--- config.mk ---
export PLATFORM = asap7
export DESIGN_NAME = uart_rx
export DESIGN_NICKNAME = d
export VERILOG_FILES = /design/src/rtl/uart_rx.sv
export SDC_FILE = /design/constraint.sdc
export NUM_CORES = 1
export LEC_CHECK = 0
export ABC_AREA = 1
export BUFFER_PORTS_ARGS = -buffer_cell BUFx2_ASAP7_75t_R
export CAP_MARGIN = 20
export CORE_MARGIN = 1.2
export CORE_UTILIZATION = 40
export CORNER = TC
export DETAILED_ROUTE_END_ITERATION = 6
export GPL_TIMING_DRIVEN = 0
export PLACE_DENSITY = 0.69
export SETUP_SLACK_MARGIN = 10.0
export SLEW_MARGIN = 20
export SYNTH_ARGS = -nofsm -noshare
export SYNTH_HDL_FRONTEND = slang
export SYNTH_SLANG_ARGS = --single-unit
--- constraint.sdc ---
# times in ps, capacitances in fF
create_clock -name clk -period 240 [get_ports clk]
set_clock_uncertainty 5 [all_clocks]
set_input_delay 24 -clock clk [delete_from_list [all_inputs] [get_ports clk]]
set_output_delay 24 -clock clk [all_outputs]
set_load 3 [all_outputs]
--- src/rtl/uart_rx.sv ---
// ---------------------------------------------------------------------------
// uart_rx -- 8N1 UART receiver with valid/ack handshake
//
// Receives frames of 1 start bit (0), 8 data bits LSB first and 1 stop bit (1).
// Each bit lasts BAUD_DIV clk cycles. Bits are sampled mid-bit, timed from
// the first synchronized low cycle of the start bit.
//
// Parameters:
//   BAUD_DIV  clk cycles per serial bit (even, 4..256); must match transmitter
//
// Ports:
//   clk        in   rising-edge system clock
//   reset      in   asynchronous, active-high reset
//   rx         in   asynchronous serial line, idle high
//   rx_ack     in   consumer acknowledge; clears rx_valid and overrun
//   data_out   out  [7:0] last received byte
//   rx_valid   out  level; data_out holds an unacknowledged byte
//   frame_err  out  one-cycle pulse when the stop bit is sampled low
//   overrun    out  sticky; a byte was overwritten before acknowledge
//   busy       out  high whenever the receiver is not idle
// ---------------------------------------------------------------------------
module uart_rx #(
  parameter int BAUD_DIV = 4
) (
  input  logic       clk,
  input  logic       reset,
  input  logic       rx,
  input  logic       rx_ack,
  output logic [7:0] data_out,
  output logic       rx_valid,
  output logic       frame_err,
  output logic       overrun,
  output logic       busy
);

  localparam int CW = $clog2(BAUD_DIV);

  // Counter compare points. The counter is cleared on the transition into
  // START, so the START cycle with count HALF_LAST is cycle E+BAUD_DIV/2.
  localparam logic [CW-1:0] HALF_LAST = CW'(BAUD_DIV / 2 - 1);
  localparam logic [CW-1:0] FULL_LAST = CW'(BAUD_DIV - 1);

  typedef enum logic [2:0] {
    IDLE,
    START,
    DATA,
    STOP,
    BREAK
  } state_t;

  state_t          state_reg;
  logic            rx_meta_reg;
  logic            rx_s_reg;
  logic [CW-1:0]   baud_cnt_reg;
  logic [2:0]      bit_idx_reg;
  logic [7:0]      shift_reg;

  // Two-flop synchronizer; resets to the idle line level.
  always_ff @(posedge clk or posedge reset) begin
    if (reset) begin
      rx_meta_reg <= 1'b1;
      rx_s_reg    <= 1'b1;
    end else begin
      rx_meta_reg <= rx;
      rx_s_reg    <= rx_meta_reg;
    end
  end

  always_ff @(posedge clk or posedge reset) begin
    if (reset) begin
      state_reg    <= IDLE;
      baud_cnt_reg <= '0;
      bit_idx_reg  <= '0;
      shift_reg    <= '0;
      data_out     <= 8'h00;
      rx_valid     <= 1'b0;
      frame_err    <= 1'b0;
      overrun      <= 1'b0;
      busy         <= 1'b0;
    end else begin
      frame_err <= 1'b0;

      // Handshake. An ack with nothing pending is ignored. A byte completing
      // in the same cycle overrides these assignments further down.
      if (rx_ack && rx_valid) begin
        rx_valid <= 1'b0;
        overrun  <= 1'b0;
      end

      case (state_reg)
        IDLE: begin
          if (!rx_s_reg) begin
            state_reg    <= START;
            baud_cnt_reg <= '0;
            busy         <= 1'b1;
          end
        end

        START: begin
          if (baud_cnt_reg == HALF_LAST) begin
            baud_cnt_reg <= '0;
            if (!rx_s_reg) begin
              state_reg   <= DATA;
              bit_idx_reg <= '0;
            end else begin
              // Line went back high before mid-start: treat as a glitch.
              state_reg <= IDLE;
              busy      <= 1'b0;
            end
          end else begin
            baud_cnt_reg <= baud_cnt_reg + CW'(1);
          end
        end

        DATA: begin
          if (baud_cnt_reg == FULL_LAST) begin
            baud_cnt_reg <= '0;
            // LSB first: after eight right shifts the first bit sits in bit 0.
            shift_reg <= {rx_s_reg, shift_reg[7:1]};
            if (bit_idx_reg == 3'd7) begin
              state_reg <= STOP;
            end
            bit_idx_reg <= bit_idx_reg + 3'd1;
          end else begin
            baud_cnt_reg <= baud_cnt_reg + CW'(1);
          end
        end

        STOP: begin
          if (baud_cnt_reg == FULL_LAST) begin
            baud_cnt_reg <= '0;
            if (rx_s_reg) begin
              data_out  <= shift_reg;
              rx_valid  <= 1'b1;
              // Overwriting a pending, unacknowledged byte.
              if (rx_valid && !rx_ack) begin
                overrun <= 1'b1;
              end
              state_reg <= IDLE;
              busy      <= 1'b0;
            end else begin
              frame_err <= 1'b1;
              state_reg <= BREAK;
            end
          end else begin
            baud_cnt_reg <= baud_cnt_reg + CW'(1);
          end
        end

        BREAK: begin
          // Wait out a held-low line so it is not decoded as new start bits.
          if (rx_s_reg) begin
            state_reg <= IDLE;
            busy      <= 1'b0;
          end
        end

        default: begin
          state_reg <= IDLE;
          busy      <= 1'b0;
        end
      endcase
    end
  end

endmodule

==> impl_metrics.py, run 1 <==
metrics = {
    "synthesis": {
        "yosysWarningCount": 1,
        "yosysMostFrequentCell": "INVx1",
        "yosysSeqAreaShare_pct": 48.3,
        "avgSynthCellArea_um2": 0.139,
        "ys_ff_latch": 30,
        "synth_top_flop_cell": "DFFASRHQNx1",
        "yosysTopAreaCell": "DFFASRHQNx1",
        "ys_types": 25,
        "synthTopCellsByCount": "INVx1 (36), DFFASRHQNx1 (30), NOR2x1 (28)",
        "synth_top_area_share_pct": 48.3,
        "synthCells": 169,
        "ys_async_sr_fraction_pct": 100,
        "synthesis.area_um2": 23.6,
        "netlist_top_cells_area": "DFFASRHQNx1 (48%), NOR2x1 (10%), AO21x1 (7.4%)",
    },
    "grt": {
        "grt_pass1_vias": 1622,
        "m4_usage_pct": 2.22,
        "overflow": 0,
        "grtUsagem2_pct": 10.8,
        "m3_usage_pct": 11.3,
        "busiest_layer": "M3",
        "grt_pass1_wl_um": 690,
        "grt_max_degree": 14,
        "track_usage_pct": 5.27,
    },
    "hold_path": {
        "worstHoldStart": "rx_ack",
        "hold_path_depth": 4,
        "min_to": "rx_valid",
        "min_path_type": "primary input to flip-flop",
    },
    "timing": {
        "hold_viol": 0,
        "finalSetupTns_ps": 0,
        "slew-limit-headroom_pct": 75.0,
        "fin_crit_ps": 237,
        "setup_ws_ps": 3.22,
        "grt_setup_unrepaired": "yes",
        "worstMarginPinSlew_ps": 80.1,
        "slew_viol_final": 0,
        "period_share_pct": 98.7,
        "setup_viol": 0,
        "fmax_ghz": 4.22,
    },
    "finish": {
        "nNetsFinal": 261,
        "drive_above_1_share_pct": 40.5,
        "syn_to_final_growth_pct": 43.9,
        "fill_cells": 276,
        "antenna_cells": 0,
    },
    "floorplan": {
        "initial_core_util_pct": 42.4,
        "dieArea_um2": 101,
        "chipWidth_um": 10.1,
        "rows": 27,
        "core_area_um2": 55.5,
        "ios": 16,
        "fp.dieH_um": 10.1,
    },
    "worst_setup_path": {
        "crit_required_ps": 270,
        "end_kind": "flip-flop",
        "reg2reg_depth": 6,
        "worstSetupStartpointType": "flip-flop",
        "path_delay_family": "flip-flops",
        "r2r-start": "baud_cnt_reg[1]",
        "reg2reg_to": "data_out[1]",
        "rrSetupSlack_ps": 3,
        "path_buf_inv": 2,
        "max_stage_delay_ps": 82,
        "crit_arrival_ps": 267,
        "crit_type": "flip-flop to flip-flop",
        "path_cells": "NOR2x2, AND3x4, BUFx12f, BUFx6f, NOR2x1, AO21x1",
        "crit_path_top_delay_cell": "DFFASRHQNx1",
        "critPathMaxFanout": 5,
    },
    "detailed_routing": {
        "detail_route.wl_per_cell_um": 1.32,
        "drc_errors": 0,
        "detail_route.vias_per_cell": 5.37,
        "drtIter0Drc": 14,
        "m4_length_um": 30,
        "wl_m3_um": 218,
        "ant_nets": 0,
        "drt-total-wl_um": 409,
        "dr.pass1.iters": 2,
        "vias": 1669,
        "drt-m2-wl_um": 154,
    },
    "clocking": {
        "path_clk_slew_ps": 31,
        "cts.htree.levels": 2,
        "clock-sinks": 30,
        "cts_made_buffers": 5,
        "tritoncts": "built",
        "cts-root-buf": "BUFx2",
        "clk_path_buf_depth": 2,
        "clkLatencyLatePin_ps": 51,
    },
    "power": {
        "power_leakage_nw": 29.2,
        "powerDensity_nw_per_um2": 22200,
        "vdd_ir_drop_max_v": 0.00518,
    },
    "run": {
        "drv_cap": 0,
    },
    "placed_design": {
        "place_congestion": 0.494,
        "port_buffers": 15,
        "dpl.hpwl_um": 268,
        "place_ws_ps": -21.6,
    },
    "outcome": {
        "status": "complete, no violations",
    },
}
==> worst min-delay path: stages <==
cell	delay [ps]
BUFx2	13
BUFx2	17
INVx1	6
AO21x1	18
==> placed cells by master, fill, tap and decap left out, types with 2 or more instances in the layout <==
cell	Yosys	layout
NAND3x2	0	2
BUFx6f	3	11
NOR2x2	1	13
INVx2	1	7
NAND2x2	1	3
BUFx3	0	18
AOI21x1	6	6
DFFASRHQNx1	30	30
BUFx12f	0	5
AO21x2	1	2
INVx3	2	2
OA21x2	5	5
NAND3x1	7	5
OAI21x1	6	6
INVx1	36	30
AND3x1	4	3
BUFx2	0	27
NOR2x1	28	16
NAND2x1	9	7
AO21x1	20	19
TIEHIx1	1	30
==> metrics by stage <==
| stage | util [%] | cells | area (µm²) | power, mW | hold slack [ps] |
|---|---|---|---|---|---|
| global placement | 49.8 | 267 | 27.6 | 0.535 | 24.5 |
| detailed placement | 50.3 | 269 | 27.9 | 0.537 | 24.6 |
| global route | 61.1 | 311 | 33.9 | 0.784 | 0.529 |
| finish | 61.1 | 311 | 33.9 | 0.753 | 3.45 |
| floorplan | - | 198 | 25.0 | 0.495 | 8.62 |
| CTS | 57.8 | 307 | 32.1 | 0.713 | 4.31 |
==> per-layer routing <==
| metal | up-vias | part of all wire [%] |
|---|---|---|
| M7 | - | 0 |
| M6 | 0 | 0 |
| M5 | 0 | 1.2 |
| M4 | 10 | 7.3 |
| M3 | 64 | 53 |
| M2 | 941 | 38 |
| M1 | 654 | - |
==> report_power, final <==
part	internal, mW	switching [mW]
combinational	0.219	0.249
clock	0.0369	0.0531
sequential	0.165	0.0296
==> worst max path at each step <==
stage	slack [ps]	end	depth (start not counted)	startpoint
2_1_floorplan	-7	overrun	7	state_reg[2]
3_3_place_gp	-21	shift_reg[0]	6	state_reg[2]
3_5_place_dp	-22	shift_reg[0]	6	state_reg[2]
4_1_cts	5	state_reg[0]	8	state_reg[0]
5_1_grt	-6	state_reg[1]	8	state_reg[2]
6_report	3	data_out[1]	6	baud_cnt_reg[1]
==> area by class of cell <==
cell class                 count  area [µm²]  area share [%]
buffer                         5        1.08            3.18
clock buffer                   6       0.539            1.59
clock inverter                 1      0.0729           0.215
inverter                      39        1.91            5.63
multi-input combinational     94        10.9            32.2
sequential                    30        11.4            33.5
tap                           54        1.57            4.65
tie                           30        1.31            3.87
timing repair buffer          52        5.13            15.1
==> cells by family (layout without fill, tap and decap cells) <==
family | Yosys count | count (layout) | share of synthesized area [%]
xor gates and xnor gates | 1 | 1 | 0.681
and+or+nand+nor | 55 | 55 | 24.5
other | 1 | 30 | 0.186
buffers and inverters | 44 | 103 | 10.4
DFF | 30 | 30 | 48.3
AOI/OAI and AO/OA | 38 | 38 | 16.0
==> repair_timing <==
item	CTS	global route
gates resized for setup	22	24
hold buffers	7	0
pin swaps	11	10
setup endpoints to repair	24	24
gates cloned	2	1
setup buffers	22	3
hold endpoints to repair	11	0
No activity file was read; power rests on OpenSTA's default activity.
==> run 2: changes to the inputs <==
--- a/config.mk
+++ b/config.mk
@@ -8,12 +8,14 @@
 export ABC_AREA = 1
 export BUFFER_PORTS_ARGS = -buffer_cell BUFx2_ASAP7_75t_R
 export CAP_MARGIN = 20
+export CELL_PAD_IN_SITES_DETAIL_PLACEMENT = 1
+export CELL_PAD_IN_SITES_GLOBAL_PLACEMENT = 1
 export CORE_MARGIN = 1.2
 export CORE_UTILIZATION = 40
 export CORNER = TC
 export DETAILED_ROUTE_END_ITERATION = 6
 export GPL_TIMING_DRIVEN = 0
-export PLACE_DENSITY = 0.69
+export PLACE_DENSITY = 0.81
 export SETUP_SLACK_MARGIN = 10.0
 export SLEW_MARGIN = 20
 export SYNTH_ARGS = -nofsm -noshare
==> run 2 against run 1 <==
Net effect: largest power group unchanged; global-route usage is 0.82 points higher; combinational power is 2% higher; total power is 0.81% higher; highest routed layer unchanged; the flow now finishes with violations (negative setup slack); non-clock buffer count stayed put.
==> impl_metrics.py, run 2 (synthesis gave the netlist of run 1 again) <==
metrics = {
    "outcome": {
        "status": "complete, but fails checks",
        "violations": "negative setup slack",
    },
    "detailed_routing": {
        "detail_route.wl_per_cell_um": 1.81,
        "routed.top_layer": "M5",
        "wl_m3_um": 320,
        "dr.pass1.iters": 3,
        "vias": 1762,
        "drtIter0Drc": 16,
        "ant_nets": 0,
        "drt-total-wl_um": 562,
        "drc_errors": 0,
        "detail_route.vias_per_cell": 5.67,
        "drt-m2-wl_um": 198,
        "m4_length_um": 33,
    },
    "worst_setup_path": {
        "path_cells": "BUFx6f, NOR2x2, AND3x1, BUFx6f, BUFx12f, AOI21x1, AOI21x1",
        "path_delay_family": "flip-flops",
        "worstSetupStartpointType": "flip-flop",
        "crit_path_top_delay_cell": "DFFASRHQNx1",
        "critPathMaxFanout": 5,
        "crit_type": "flip-flop to flip-flop",
        "max_stage_delay_ps": 79,
        "crit_arrival_ps": 271,
        "end_kind": "flip-flop",
        "rrSetupSlack_ps": -3,
        "crit_required_ps": 267,
        "path_buf_inv": 3,
    },
    "clocking": {
        "clock-sinks": 30,
        "tritoncts": "built",
        "cts_made_buffers": 5,
        "path_clk_slew_ps": 31,
        "clk_path_buf_depth": 2,
        "cts.htree.levels": 2,
        "cts-root-buf": "BUFx2",
        "clkLatencyLatePin_ps": 50,
    },
    "timing": {
        "holdWs_ps": 4.97,
        "grt_setup_unrepaired": "yes",
        "fin_crit_ps": 243,
        "hold_viol": 0,
        "worstMarginPinSlew_ps": 110,
        "setup_viol": 2,
        "slew_viol_final": 0,
        "finalSetupTns_ps": -5.85,
        "period_share_pct": 101,
        "setup_ws_ps": -3.36,
        "fmax_ghz": 4.11,
        "slew-limit-headroom_pct": 65.6,
    },
    "power": {
        "power_mw": 0.759,
        "powerDensity_nw_per_um2": 22400,
        "power_leakage_nw": 29.0,
        "vdd_ir_drop_max_v": 0.00475,
    },
    "floorplan": {
        "rows": 27,
        "initial_core_util_pct": 42.4,
        "ios": 16,
        "dieArea_um2": 101,
        "chipWidth_um": 10.1,
        "core_area_um2": 55.5,
        "fp.dieH_um": 10.1,
    },
    "placed_design": {
        "dpl.hpwl_um": 309,
        "port_buffers": 15,
        "place_area_um2": 27.9,
        "place_congestion": 0.515,
    },
    "grt": {
        "overflow": 0,
        "grt_pass1_vias": 1674,
        "track_usage_pct": 6.09,
        "grt_pass1_wl_um": 779,
        "grt_max_degree": 13,
    },
    "finish": {
        "final_util_pct": 61.1,
        "layout_commonest_cell": "INVx1",
        "drive_above_1_share_pct": 40.5,
        "final_cell_area_um2": 33.9,
        "final_cell_mix": "INVx1 (32), DFFASRHQNx1 (30), TIEHIx1 (30)",
        "syn_to_final_growth_pct": 43.9,
        "antenna_cells": 0,
        "nNetsFinal": 261,
    },
    "hold_path": {
        "min_path_type": "primary input to asynchronous set/reset pin",
    },
    "run": {
        "drv_cap": 0,
    },
}
==> run 2: worst reg2reg max path, stage by stage (launching register included) <==
cell and delay, ps:
DFFASRHQNx1 79, BUFx6f 29, NOR2x2 14, AND3x1 29
BUFx6f 23, BUFx12f 21, AOI21x1 11, AOI21x1 15
==> run 2: final cells by class <==
cell class | instances | area, µm²
flip-flops and latches | 30 | 11.4
plain buffers | 5 | 0.962
fillers | 403 | 21.6
tie cells | 30 | 1.31
clock inverters | 1 | 0.0729
inverters | 39 | 1.91
repair buffers | 52 | 5.23
clock buffers | 6 | 0.539
well taps | 54 | 1.57
multi-input cells | 94 | 10.9
==> run 2: through the flow <==
stage / worst slack [ps] / instances
6_report: -3.36 / 311
5_1_grt: -9.36 / 311
4_1_cts: 3.58 / 302
3_5_place_dp: -22.0 / 269
3_3_place_gp: -19.3 / 267
2_1_floorplan: -6.78 / 198
==> run 2: report_power, final <==
part | internal (mW) | switching [mW]
logic | 0.215 | 0.262
clock network | 0.0368 | 0.0504
registers | 0.165 | 0.0299
==> run 2: final timing paths <==
path,cells after the start,end,from
setup / recovery,7,overrun,baud_cnt_reg[1]
hold / removal,3,data_out[4],reset
min in group clk,4,rx_valid,rx_ack
setup reg to reg,7,overrun,baud_cnt_reg[1]
hold reg to reg,1,rx_s_reg,rx_meta_reg
max in group asynchronous,5,rx_meta_reg,reset
==> run 2: repair_timing <==
item | in CTS | in global routing
setup endpoints to repair | 24 | 24
gates resized for setup | 5 | 35
hold endpoints to repair | 14 | 0
pin swaps | 7 | 18
hold buffers | 6 | 0
setup buffers | 19 | 9
gates cloned | 1 | 1
==> run 2: routing by layer <==
layer  global-route usage (%)  vias up
M2                       13.0     1027
M3                       13.2       68
M7                          0        -
M1                          -      655
M4                       1.85       12
M6                          0        0
M5                       1.34        0
